==> config.mk <==
export PLATFORM = asap7
export DESIGN_NAME = control_pipe_flat
export DESIGN_NICKNAME = d
export VERILOG_FILES = /design/src/rtl/control_pipe_if.sv /design/src/rtl/control_pipe.sv /design/src/flat_wrapper.sv
export SDC_FILE = /design/constraint.sdc
export NUM_CORES = 1
export LEC_CHECK = 0
export ABC_AREA = 1
export CAP_MARGIN = 20
export CORE_MARGIN = 1.5
export CORE_UTILIZATION = 50
export CORNER = BC
export DETAILED_ROUTE_END_ITERATION = 7
export DONT_BUFFER_PORTS = 1
export PLACE_DENSITY_LB_ADDON = 0.3
export SETUP_SLACK_MARGIN = 30.0
export SYNTH_ARGS = -nofsm -noshare
export SYNTH_HDL_FRONTEND = slang
export SYNTH_SLANG_ARGS = --single-unit
==> constraint.sdc <==
# times in ps, capacitances in fF
create_clock -name clk_i -period 170 [get_ports clk_i]
set_input_delay 42.5 -clock clk_i [delete_from_list [all_inputs] [get_ports clk_i]]
set_output_delay 42.5 -clock clk_i [all_outputs]
set_load 1 [all_outputs]
==> src/rtl/control_pipe_if.sv <==
// ID/EX decoder bus: fetch-side handshake and stall/flush controls in,
// registered control word out.
interface control_pipe_if #(
    parameter int ALU_OP_W = 2
);
    logic [31:0]         instruction_i;
    logic                valid_i;
    logic                ready_o;
    logic                stall_i;
    logic                flush_i;
    logic                valid_o;
    logic                alusrc_o;
    logic                mem_to_reg_o;
    logic                reg_write_o;
    logic                reg_dest_o;
    logic                mem_read_o;
    logic                mem_write_o;
    logic                branch_o;
    logic                jump_o;
    logic [ALU_OP_W-1:0] alu_op_o;
    logic                md_o;
    logic                md_busy_o;
    logic                illegal_o;

    // fetch / hazard side
    modport master (
        output instruction_i, valid_i, stall_i, flush_i,
        input  ready_o, valid_o, alusrc_o, mem_to_reg_o, reg_write_o, reg_dest_o,
               mem_read_o, mem_write_o, branch_o, jump_o, alu_op_o, md_o,
               md_busy_o, illegal_o
    );

    // decoder side
    modport slave (
        input  instruction_i, valid_i, stall_i, flush_i,
        output ready_o, valid_o, alusrc_o, mem_to_reg_o, reg_write_o, reg_dest_o,
               mem_read_o, mem_write_o, branch_o, jump_o, alu_op_o, md_o,
               md_busy_o, illegal_o
    );
endinterface

==> src/rtl/control_pipe.sv <==
// Registered RV32I(+M) main decoder at the ID/EX boundary. Holds its output
// on stall, bubbles on flush, and parks multiply/divide ops in BUSY for
// MD_LATENCY-1 cycles before issuing them.
module control_pipe #(
    parameter int ALU_OP_W   = 2,
    parameter bit EN_M       = 1'b1,
    parameter int MD_LATENCY = 4
) (
    input logic           clk_i,
    input logic           rst_i,
    control_pipe_if.slave bus
);

    typedef enum logic {RUN = 1'b0, BUSY = 1'b1} state_t;

    typedef struct packed {
        logic       alusrc;
        logic       mem_to_reg;
        logic       reg_write;
        logic       reg_dest;
        logic       mem_read;
        logic       mem_write;
        logic       branch;
        logic       jump;
        logic [1:0] alu_op;
        logic       md;
        logic       illegal;
    } ctrl_t;

    // count holds MD_LATENCY-2 down to 0
    localparam int CNT_W    = (MD_LATENCY > 2) ? $clog2(MD_LATENCY - 1) : 1;
    localparam int CNT_INIT = (MD_LATENCY > 1) ? MD_LATENCY - 2 : 0;
    localparam bit MD_MULTI = (MD_LATENCY > 1);

    state_t             state_q, state_d;
    logic [CNT_W-1:0]   cnt_q, cnt_d;
    logic               vld_q, vld_d;
    ctrl_t              ctrl_q, ctrl_d;
    ctrl_t              held_q, held_d;
    ctrl_t              dec;
    logic               ready;
    logic               accept;

    function automatic ctrl_t decode(input logic [6:0] opcode, input logic [6:0] funct7);
        ctrl_t c;
        c = '0;
        case (opcode)
            7'b0110011: begin
                if (funct7 == 7'b0000001 && !EN_M) begin
                    c.illegal = 1'b1;
                end else begin
                    c.reg_write = 1'b1;
                    c.alu_op    = 2'd2;
                    c.md        = (funct7 == 7'b0000001);
                end
            end
            7'b0010011: begin
                c.reg_write = 1'b1;
                c.alusrc    = 1'b1;
                c.alu_op    = 2'd2;
            end
            7'b0000011: begin
                c.mem_read   = 1'b1;
                c.mem_to_reg = 1'b1;
                c.reg_write  = 1'b1;
                c.alusrc     = 1'b1;
            end
            7'b0100011: begin
                c.mem_write = 1'b1;
                c.alusrc    = 1'b1;
            end
            7'b1100011: begin
                c.branch = 1'b1;
                c.alu_op = 2'd1;
            end
            7'b1101111: begin
                c.jump      = 1'b1;
                c.reg_write = 1'b1;
                c.reg_dest  = 1'b1;
            end
            7'b1100111: begin
                c.jump      = 1'b1;
                c.reg_write = 1'b1;
                c.reg_dest  = 1'b1;
                c.alusrc    = 1'b1;
            end
            7'b0110111: begin
                c.reg_write = 1'b1;
                c.alusrc    = 1'b1;
                c.alu_op    = 2'd3;
            end
            7'b0010111: begin
                c.reg_write = 1'b1;
                c.alusrc    = 1'b1;
            end
            default: c.illegal = 1'b1;
        endcase
        return c;
    endfunction

    // ready depends only on state and stall, never on valid_i
    assign ready  = (state_q == RUN) && !bus.stall_i;
    assign accept = bus.valid_i && ready;
    assign dec    = decode(bus.instruction_i[6:0], bus.instruction_i[31:25]);

    // next-state: flush beats stall beats accept/issue
    always_comb begin
        state_d = state_q;
        cnt_d   = cnt_q;
        vld_d   = vld_q;
        ctrl_d  = ctrl_q;
        held_d  = held_q;
        if (bus.flush_i) begin
            state_d = RUN;
            cnt_d   = '0;
            vld_d   = 1'b0;
            ctrl_d  = '0;
        end else if (state_q == RUN) begin
            if (bus.stall_i) begin
                // hold everything
            end else if (accept && dec.md && MD_MULTI) begin
                state_d = BUSY;
                held_d  = dec;
                cnt_d   = CNT_W'(CNT_INIT);
                vld_d   = 1'b0;
                ctrl_d  = '0;
            end else if (accept) begin
                vld_d  = 1'b1;
                ctrl_d = dec;
            end else begin
                vld_d  = 1'b0;
                ctrl_d = '0;
            end
        end else begin
            // BUSY: the countdown ignores stall; only the final issue waits on it
            if (cnt_q != '0) begin
                cnt_d = cnt_q - CNT_W'(1);
            end else if (!bus.stall_i) begin
                state_d = RUN;
                vld_d   = 1'b1;
                ctrl_d  = held_q;
            end
        end
    end

    // state, counter, held MD word and output register
    always_ff @(posedge clk_i or posedge rst_i) begin
        if (rst_i) begin
            state_q <= RUN;
            cnt_q   <= '0;
            vld_q   <= 1'b0;
            ctrl_q  <= '0;
            held_q  <= '0;
        end else begin
            state_q <= state_d;
            cnt_q   <= cnt_d;
            vld_q   <= vld_d;
            ctrl_q  <= ctrl_d;
            held_q  <= held_d;
        end
    end

    assign bus.ready_o      = ready;
    assign bus.valid_o      = vld_q;
    assign bus.alusrc_o     = ctrl_q.alusrc;
    assign bus.mem_to_reg_o = ctrl_q.mem_to_reg;
    assign bus.reg_write_o  = ctrl_q.reg_write;
    assign bus.reg_dest_o   = ctrl_q.reg_dest;
    assign bus.mem_read_o   = ctrl_q.mem_read;
    assign bus.mem_write_o  = ctrl_q.mem_write;
    assign bus.branch_o     = ctrl_q.branch;
    assign bus.jump_o       = ctrl_q.jump;
    assign bus.alu_op_o     = ALU_OP_W'(ctrl_q.alu_op);
    assign bus.md_o         = ctrl_q.md;
    assign bus.illegal_o    = ctrl_q.illegal;
    assign bus.md_busy_o    = (state_q == BUSY);

endmodule

==> src/flat_wrapper.sv <==
// flat-port wrapper written by rule: the top's interface ports become plain ports
module control_pipe_flat 
#(
    parameter int ALU_OP_W   = 2,
    parameter bit EN_M       = 1'b1,
    parameter int MD_LATENCY = 4
)
  (clk_i, rst_i, bus_instruction_i, bus_valid_i, bus_stall_i, bus_flush_i, bus_ready_o, bus_valid_o, bus_alusrc_o, bus_mem_to_reg_o, bus_reg_write_o, bus_reg_dest_o, bus_mem_read_o, bus_mem_write_o, bus_branch_o, bus_jump_o, bus_alu_op_o, bus_md_o, bus_md_busy_o, bus_illegal_o);
  control_pipe_if #(.ALU_OP_W(ALU_OP_W)) bus_i ();
  input logic clk_i;
  input logic rst_i;
  input wire logic [$bits(bus_i.instruction_i)-1:0] bus_instruction_i;
  input wire logic [$bits(bus_i.valid_i)-1:0] bus_valid_i;
  input wire logic [$bits(bus_i.stall_i)-1:0] bus_stall_i;
  input wire logic [$bits(bus_i.flush_i)-1:0] bus_flush_i;
  output wire logic [$bits(bus_i.ready_o)-1:0] bus_ready_o;
  output wire logic [$bits(bus_i.valid_o)-1:0] bus_valid_o;
  output wire logic [$bits(bus_i.alusrc_o)-1:0] bus_alusrc_o;
  output wire logic [$bits(bus_i.mem_to_reg_o)-1:0] bus_mem_to_reg_o;
  output wire logic [$bits(bus_i.reg_write_o)-1:0] bus_reg_write_o;
  output wire logic [$bits(bus_i.reg_dest_o)-1:0] bus_reg_dest_o;
  output wire logic [$bits(bus_i.mem_read_o)-1:0] bus_mem_read_o;
  output wire logic [$bits(bus_i.mem_write_o)-1:0] bus_mem_write_o;
  output wire logic [$bits(bus_i.branch_o)-1:0] bus_branch_o;
  output wire logic [$bits(bus_i.jump_o)-1:0] bus_jump_o;
  output wire logic [$bits(bus_i.alu_op_o)-1:0] bus_alu_op_o;
  output wire logic [$bits(bus_i.md_o)-1:0] bus_md_o;
  output wire logic [$bits(bus_i.md_busy_o)-1:0] bus_md_busy_o;
  output wire logic [$bits(bus_i.illegal_o)-1:0] bus_illegal_o;
  assign bus_i.instruction_i = bus_instruction_i;
  assign bus_i.valid_i = bus_valid_i;
  assign bus_i.stall_i = bus_stall_i;
  assign bus_i.flush_i = bus_flush_i;
  assign bus_ready_o = bus_i.ready_o;
  assign bus_valid_o = bus_i.valid_o;
  assign bus_alusrc_o = bus_i.alusrc_o;
  assign bus_mem_to_reg_o = bus_i.mem_to_reg_o;
  assign bus_reg_write_o = bus_i.reg_write_o;
  assign bus_reg_dest_o = bus_i.reg_dest_o;
  assign bus_mem_read_o = bus_i.mem_read_o;
  assign bus_mem_write_o = bus_i.mem_write_o;
  assign bus_branch_o = bus_i.branch_o;
  assign bus_jump_o = bus_i.jump_o;
  assign bus_alu_op_o = bus_i.alu_op_o;
  assign bus_md_o = bus_i.md_o;
  assign bus_md_busy_o = bus_i.md_busy_o;
  assign bus_illegal_o = bus_i.illegal_o;
  control_pipe #(.ALU_OP_W(ALU_OP_W), .EN_M(EN_M), .MD_LATENCY(MD_LATENCY)) u_core (.clk_i(clk_i), .rst_i(rst_i), .bus(bus_i));
endmodule
-- Word level (Yosys, flattened, before mapping)
Index checks and enable logic that the tools add are counted.
- register bits after elaboration: 26
- bits of input ports: 37
- word-level logic and storage cells: 89
- add/sub/neg operators: 1
- eq/ne operators: 14
- multiplexer cells: 34
- bitwise operators: 3
- reduce and logical (&&, ||, !) cells: 14
- operator list (kind ; count):
    12-bit 2-to-1 mux ; 7
    7-bit by 6-bit == test with 1-bit output, second input constant ; 3
    7-bit == test, second input constant ; 3
    1-bit 2-to-1 mux ; 21
    7-bit by 5-bit == test with 1-bit output, second input constant ; 2
    2-bit 2-to-1 mux ; 5
    9-bit OR reduction ; 1
    7-bit by 1-bit == test with 1-bit output, second input constant ; 1
    7-bit by 2-bit == test with 1-bit output, second input constant ; 1
    7-bit OR reduction ; 1
    3-bit by 1-bit != test with 1-bit output, second input constant ; 2
    3-bit != test, second input constant ; 2
    2-bit one-hot mux with 3 select lines ; 1
    3-bit AND reduction ; 2
    6-bit OR reduction ; 1
    4-bit AND reduction ; 1
    2-bit OR reduction ; 2
    1-bit logical AND ; 3
    1-bit inverter ; 3
    3-bit nonzero test ; 1
    2-bit nonzero test ; 1
    2-bit by 1-bit subtractor with 2-bit output, second input constant ; 1
    1-bit logical NOT ; 1

-- Longest topological paths before layout
Gate-level depths: netlist of run 1.
- depth after elaboration: 8
- gate-level depth with buffers: 8
- mapped depth without buffers: 8

-- Worst setup path before layout of run 1
OpenSTA, ideal clock, no wires.
- path kind: register to register
- start point: register u_core.state_q, in the netlist u_core.bus.md_busy_o
- end point: register u_core.ctrl_q (netlist bit u_core.bus.alu_op_o[0])
- library setup time: 15.0 ps
- arrival time: 148.8 ps
- required time: 155.0 ps
- slack: 6.2 ps
- cell stages (with the launch flop): 7
- buffers on the path: 1
- clock period less this slack: 163.8 ps
- path through: DFFASRHQNx1 AND3x1 NAND2x1 AOI21x1 BUFx3 OAI21x1 AOI21x1
- longest elaborated chain between the ends: 8
- ends and longest elaborated chain (item ; line ; RTL):
    start, declared ; control_pipe.sv:35 ; state_t state_q, state_d;
    start signal, assigned ; control_pipe.sv:155 ; state_q <= state_d;
    1-bit inverter (no source line) ; -- ;
    1-bit logical AND ; control_pipe.sv:102 ; assign ready = (state_q == RUN) && !bus.stall_i;
    1-bit logical AND ; control_pipe.sv:103 ; assign accept = bus.valid_i && ready;
    12-bit 2-to-1 mux or 1-bit logical AND (tied branches) ; control_pipe.sv:127, control_pipe.sv:121 ;
    12-bit 2-to-1 mux ; control_pipe.sv:121 ; end else if (accept && dec.md && MD_MULTI) begin
    12-bit 2-to-1 mux ; control_pipe.sv:119 ; if (bus.stall_i) begin
    12-bit 2-to-1 mux ; control_pipe.sv:118 ; end else if (state_q == RUN) begin
    12-bit 2-to-1 mux ; control_pipe.sv:113 ; if (bus.flush_i) begin
    end signal, assigned ; control_pipe.sv:158 ; ctrl_q <= ctrl_d;
    end, declared ; control_pipe.sv:38 ; ctrl_t ctrl_q, ctrl_d;
Several ways; a longest one is shown, not always the timed one. The select of a mux whose other input is x is not followed.
A chain may end at the register's enable or synchronous reset.

-- Final worst setup path of run 1
Same ends and word-level chain as after synthesis.

==> results of run 1 <==
## state kept, by name, summed over array words and instances, names as in the netlist
signal / count
u_core.held_q: 10
u_core.bus.alu_op_o: 2
u_core.cnt_q: 2
u_core.bus.alusrc_o: 1
u_core.bus.branch_o: 1
u_core.bus.illegal_o: 1
u_core.bus.jump_o: 1
u_core.bus.md_busy_o: 1
u_core.bus.md_o: 1
u_core.bus.mem_to_reg_o: 1
u_core.bus.mem_write_o: 1
u_core.bus.reg_write_o: 1
u_core.bus.valid_o: 1
## synth_stat cells
cell type    count  area, sq um
NOR3x1           1        0.160
AO21x1           2        0.175
AOI21x1         12         1.40
NOR2x1          28         2.45
NOR2x2           5        0.729
BUFx6f           3        0.437
AND2x2           2        0.175
DFFASRHQNx1     24         9.10
NAND3x1          4        0.642
INVx3            1       0.0729
BUFx3            1       0.0875
OA22x2           1        0.146
OR3x1            1       0.0875
TIEHIx1          1       0.0437
OA21x2          10         1.02
AND3x1           1       0.0875
INVx4            2        0.175
BUFx2            2        0.146
NAND2x1         21         1.84
OA211x2          1        0.117
INVx1           27         1.18
NAND3x2          1        0.292
NAND2x2          2        0.292
OAI21x1          7        0.816
OR5x1            1        0.117
AND2x4           2        0.292
INVx5            1        0.102
## cell type report
cell class / count / area, sq um / area share, %
Clock buffer: 4 / 0.394 / 1.49
Inverter: 31 / 1.60 / 6.07
Multi-Input combinational cell: 102 / 11.5 / 43.5
Sequential cell: 24 / 9.10 / 34.5
Tap cell: 48 / 1.40 / 5.30
Tie cell: 24 / 1.05 / 3.98
Timing Repair Buffer: 13 / 1.37 / 5.19
## where the power goes
| part | leakage [nW] | internal (mW) | switching [mW] |
|---|---|---|---|
| registers | 2.76 | 0.156 | 0.00153 |
| clock network | 0.283 | 0.0506 | 0.0641 |
| logic | 11.4 | 0.0223 | 0.0398 |
## per-stage QoR
step,setup TNS [ps],util (%),hold slack [ps],power (mW),instances
after detailed placement,0,58.1,37.3,0.221,236
final,-21.4,61.3,8.91,0.334,246
after global routing,-86.7,61.3,9.27,0.345,246
after global placement,0,58.1,36.9,0.221,236
after CTS,-9.00,61.3,11.2,0.335,246
after floorplan,0,-,35.2,0.220,187
## layer usage
metal  up-vias  wire length, um  track usage [%]
M7           -                0                0
M6           0                0                0
M5           0               24             2.29
M4          23               38             2.21
M3          74              191             11.3
M2         751              131             10.9
M1         541                -                -
## how the worst min path moves through the flow
stage / to / start / slack [ps]
3_3_place_gp: u_core.held_q[1] / u_core.held_q[1] / 37
3_5_place_dp: u_core.held_q[3] / u_core.held_q[3] / 37
2_1_floorplan: u_core.held_q[1] / u_core.held_q[1] / 35
5_1_grt: u_core.bus.mem_to_reg_o / rst_i / 9
6_report: u_core.held_q[10] / rst_i / 9
4_1_cts: u_core.bus.md_o / bus_stall_i / 11
## cells by family after synthesis
| kind of cell | after synthesis |
|---|---|
| AND/OR/NAND/NOR | 69 |
| buffers and inverters | 37 |
| AO/OA/AOI/OAI | 33 |
| flip-flops | 24 |
| other | 1 |
## repair_timing
action / 4_1_cts / 5_1_grt
cloned: 2 / 0
setup endpoints to repair: 31 / 32
gates resized for setup: 13 / 1
pin swaps: 5 / 2
setup buffers: 4 / 0
==> results.sh, run 1 <==
export IMPL_run_status="finished with violations"
export IMPL_violations="negative setup slack"
export IMPL_drcViolationCount=0
export IMPL_vias=1389
export IMPL_antenna_cells=0
export IMPL_drt_first_pass_iters=2
export IMPL_maxCapViolations=0
export IMPL_hold_class="in2async"
export IMPL_drt_iter0_markers=23
export IMPL_hpwl_um=300
export IMPL_gp_congestion=0.491
export IMPL_crit_start="u_core.bus.md_busy_o"
export IMPL_cpMaxStageDelayCell="DFFASRHQNx1"
export IMPL_ys_warn_count=1
export IMPL_powerDensity_mw_per_mm2=12700
export IMPL_die_x_um=9.66
export IMPL_postSynthCellCount=164
export IMPL_path_clk_slew_ps=30
export IMPL_seq_area_frac_synth_pct=41.0
export IMPL_r2r_end="u_core.bus.alu_op_o[0]"
export IMPL_grt_pass1_wl_um=636
export IMPL_root_buffer="BUFx2"
export IMPL_n_fill_cell=228
export IMPL_peakVddDrop_uv=3770
export IMPL_layout_min_cycle_time_ps=175
export IMPL_wl_per_cell_um=1.57
export IMPL_yosysUniqueCellTypes=27
export IMPL_rows=24
export IMPL_r2r_start="u_core.bus.md_busy_o"
export IMPL_slew_headroom_pct=81.9
export IMPL_crit_path_cell_trace="BUFx3 -> AND3x4 -> NAND2x2 -> AOI21x1 -> BUFx6f -> OAI21x1 -> AOI21x1"
export IMPL_ant_nets=0
export IMPL_crit_path_max_incr_delay_ps=59
export IMPL_core_region_area_sq_um=43.0
export IMPL_drive_gt1_share_pct=29.3
export IMPL_synthToLayoutAreaGrowth_pct=19.1
export IMPL_ff2ff_setup_slack_ps=-5
export IMPL_numCtsBuffers=3
export IMPL_reg2reg_depth=7
export IMPL_p_leak_nw=14.4
export IMPL_start_util_pct=51.5
export IMPL_fin_ws_ps=-4.83
export IMPL_cts_hold_fix_buffers=0
export IMPL_finalSetupViolCount=8
export IMPL_clock_latency_ps=37
export IMPL_cp_buffers_inverters=2
export IMPL_finClkSkew_ps=3.08
export IMPL_final_cell_mix="NOR2x1, DFFASRHQNx1, TIEHIx1"
export IMPL_worst_path_stages=7
export IMPL_critPathRequiredTime_ps=194
export IMPL_fin_nets=236
export IMPL_clockBufferDepth=2
export IMPL_endpoint="u_core.bus.alu_op_o[0]"
export IMPL_synth_compound_area_share_pct=16.6
export IMPL_final_area_sq_um=26.4
export IMPL_cp_top_family="flip-flops"
export IMPL_start_kind="register"
export IMPL_pin_count=52
export IMPL_finalHoldViolCount=0
export IMPL_preCtsSetupSlack_ps=6.60
export IMPL_syn_avg_cell_area_sq_um=0.135
export IMPL_grt_pass1_vias=1379
export IMPL_grt_setup_unrepaired="true"
export IMPL_fin_crit_sh_pct=103
export IMPL_crit_path_end_kind="register"
export IMPL_drv_slew=0
export IMPL_drt_wl_total_um=385
export IMPL_cts_num_sinks=24
export IMPL_synthAdderAreaFrac_pct=0
export IMPL_path_max_fanout=10
export IMPL_worst_pin_slew_ps=57.9
export IMPL_grt_util_all_layers_pct=5.49
export IMPL_worstPathArrival_ps=198
export IMPL_path_class="reg2reg"
export IMPL_cts_tree="done"
export IMPL_port_buffers=0
export IMPL_die_area_sq_um=93.3
export IMPL_yosys_area_share_simple_pct=32.3
export IMPL_die_h_um=9.66
export IMPL_synth_xor_area_share_pct=0
export IMPL_fmaxAchievable_mhz=5720
export IMPL_synth_comb_area_leader="simple AND/OR/NAND/NOR gates"
export IMPL_synth_area_sq_um=22.2
export IMPL_grt_max_degree=25
export IMPL_cts_htree_levels=1
export IMPL_viasPerCell=5.65
export IMPL_overflow=0
export IMPL_yosys_register_bits=24
export IMPL_critPathMostFrequentCell="AOI21x1"
export IMPL_place_area_sq_um=25.0
Power figures use the tool's default switching activity.
==> inputs of run 2 (changes only) <==
==> constraint.sdc (replaced) <==
# times in ps, capacitances in fF
create_clock -name clk_i -period 190 [get_ports clk_i]
set_input_delay 47.5 -clock clk_i [delete_from_list [all_inputs] [get_ports clk_i]]
set_output_delay 47.5 -clock clk_i [all_outputs]
set_load 1 [all_outputs]
==> results.sh, run 2 (synthesis gave the netlist of run 1 again) <==
export IMPL_run_status="completed"
export IMPL_cpMaxStageDelayCell="DFFASRHQNx1"
export IMPL_hold_class="in2reg"
export IMPL_vias=1343
export IMPL_worstPathArrival_ps=118
export IMPL_r2r_end="u_core.bus.branch_o"
export IMPL_regMostFlops="u_core.held_q"
export IMPL_cp_buffers_inverters=2
export IMPL_final_cell_mix="NOR2x1, INVx1, DFFASRHQNx1, TIEHIx1, NAND2x1"
export IMPL_die_area_sq_um=93.3
export IMPL_crit_path_cell_trace="BUFx6f -> INVx5 -> NOR2x2"
export IMPL_finClkSkew_ps=3.00
export IMPL_place_area_sq_um=24.2
export IMPL_fin_crit_sh_pct=86.9
export IMPL_worst_path_stages=3
export IMPL_wl_per_cell_um=1.60
export IMPL_cts_tree="done"
export IMPL_drt_wl_total_um=386
export IMPL_finalSetupViolCount=0
export IMPL_fin_ws_ps=24.9
export IMPL_ant_nets=0
export IMPL_antenna_cells=0
export IMPL_r2r_start="u_core.bus.md_busy_o"
export IMPL_grt_max_degree=25
export IMPL_rows=24
export IMPL_wl_m2_um=116
export IMPL_powerDensity_mw_per_mm2=11000
export IMPL_min_to="u_core.bus.md_o"
export IMPL_overflow=0
export IMPL_path_clk_slew_ps=31
export IMPL_port_buffers=0
export IMPL_peakVddDrop_uv=2750
export IMPL_reg2reg_depth=8
export IMPL_grt_pass1_wl_um=638
export IMPL_numCtsBuffers=3
export IMPL_cp_top_family="flip-flops"
export IMPL_clock_latency_ps=37
export IMPL_grt_setup_unrepaired="true"
export IMPL_gp_congestion=0.508
export IMPL_finalHoldViolCount=0
export IMPL_fin_tns_setup_ps=0
export IMPL_fin_nets=231
export IMPL_die_x_um=9.66
export IMPL_n_fill_cell=233
export IMPL_final_area_sq_um=25.4
export IMPL_multi_input_area_sq_um=11.1
export IMPL_drv_slew=0
export IMPL_start_kind="register"
export IMPL_total_power_mw=0.280
export IMPL_post_route_util_pct=59.1
export IMPL_grt_pass1_vias=1405
export IMPL_grt_util_all_layers_pct=5.50
export IMPL_combPwrFrac_pct=18.9
export IMPL_critPathRequiredTime_ps=143
export IMPL_clockBufferDepth=2
export IMPL_cts_htree_levels=1
export IMPL_drt_iter0_markers=25
export IMPL_wl_m4_um=42
export IMPL_preCtsSetupSlack_ps=19.1
export IMPL_clkPwrFrac_pct=30.8
export IMPL_start_util_pct=51.5
export IMPL_path_class="reg2out"
export IMPL_hpwl_um=309
export IMPL_cts_hold_fix_buffers=0
export IMPL_regArea_sq_um=9.10
export IMPL_synthToLayoutAreaGrowth_pct=14.7
export IMPL_drcViolationCount=0
export IMPL_crit_path_max_incr_delay_ps=47
export IMPL_largest_reg_flops=10
export IMPL_hold_depth=2
export IMPL_viasPerCell=5.57
export IMPL_core_region_area_sq_um=43.0
export IMPL_fmaxAchievable_mhz=6060
export IMPL_layout_min_cycle_time_ps=165
export IMPL_slew_headroom_pct=53.6
export IMPL_worstHoldStart="bus_stall_i"
export IMPL_drt_first_pass_iters=2
export IMPL_drive_gt1_share_pct=22.3
export IMPL_worst_pin_slew_ps=148
export IMPL_pin_count=52
export IMPL_seqPwrFrac_pct=50.3
export IMPL_p_leak_nw=13.3
export IMPL_crit_path_end_kind="primary output"
export IMPL_path_max_fanout=5
export IMPL_root_buffer="BUFx2"
export IMPL_p_sw_mw=0.0966
export IMPL_ff2ff_setup_slack_ps=28
export IMPL_maxCapViolations=0
export IMPL_wl_m3_um=194
export IMPL_intPower_mw=0.184
export IMPL_die_h_um=9.66
export IMPL_sw_frac_of_total_pct=34.5
export IMPL_cts_num_sinks=24
-- run 2: cell count changes in the layout (fill, tap and decap cells not counted), sizes merged --
| cell | delta |
|---|---|
| BUF | -6 |
| INV | +1 |
-- run 2: metrics by stage --
step	std cells	hold WS, ps
6_report	241	14.7
5_1_grt	241	12.7
4_1_cts	239	14.0
3_5_place_dp	232	37.6
3_3_place_gp	232	37.1
2_1_floorplan	187	35.2
-- run 2: what timing repair did --
| action | in CTS | in global routing |
|---|---|---|
| pin swaps | 1 | 1 |
| setup endpoints to repair | 16 | 11 |
| cloned | 1 | 0 |
| setup buffers | 2 | 2 |
| gates resized for setup | 10 | 1 |
-- run 2: final cells by class --
| class | instances | area share [%] |
|---|---|---|
| multi-input combinational | 102 | 43.5 |
| sequential | 24 | 35.8 |
| inverter | 31 | 6.07 |
| tap | 48 | 5.50 |
| tie | 24 | 4.13 |
| timing repair buffer | 8 | 3.90 |
| clock buffer | 3 | 0.860 |
| clock inverter | 1 | 0.287 |
-- run 2: worst max-delay path by stage --
| stage | startpoint | end | slack, ps |
|---|---|---|---|
| floorplan | bus_instruction_i[5] | u_core.bus.alu_op_o[0] | 30 |
| CTS | u_core.bus.md_busy_o | bus_ready_o | 24 |
| detailed placement | u_core.bus.md_busy_o | u_core.bus.alusrc_o | 19 |
| global route | u_core.bus.md_busy_o | bus_ready_o | 21 |
| finish | u_core.bus.md_busy_o | bus_ready_o | 25 |
| global placement | u_core.bus.md_busy_o | u_core.bus.alusrc_o | 18 |
-- run 2: metal layers --
layer  GRT usage, %  share of wire [%]
M7                0                  0
M6                0                  0
M5             2.76                8.3
M4             2.52                 11
M3             11.5                 50
M2             10.1                 30
-- run 2: power groups by stage --
stage               Combinational (mW)  Clock [mW]  Sequential (mW)
floorplan                       0.0488           0            0.145
global placement                0.0485           0            0.145
detailed placement              0.0493           0            0.145
CTS                             0.0525      0.0883            0.141
global route                    0.0560      0.0938            0.141
finish                          0.0531      0.0863            0.141
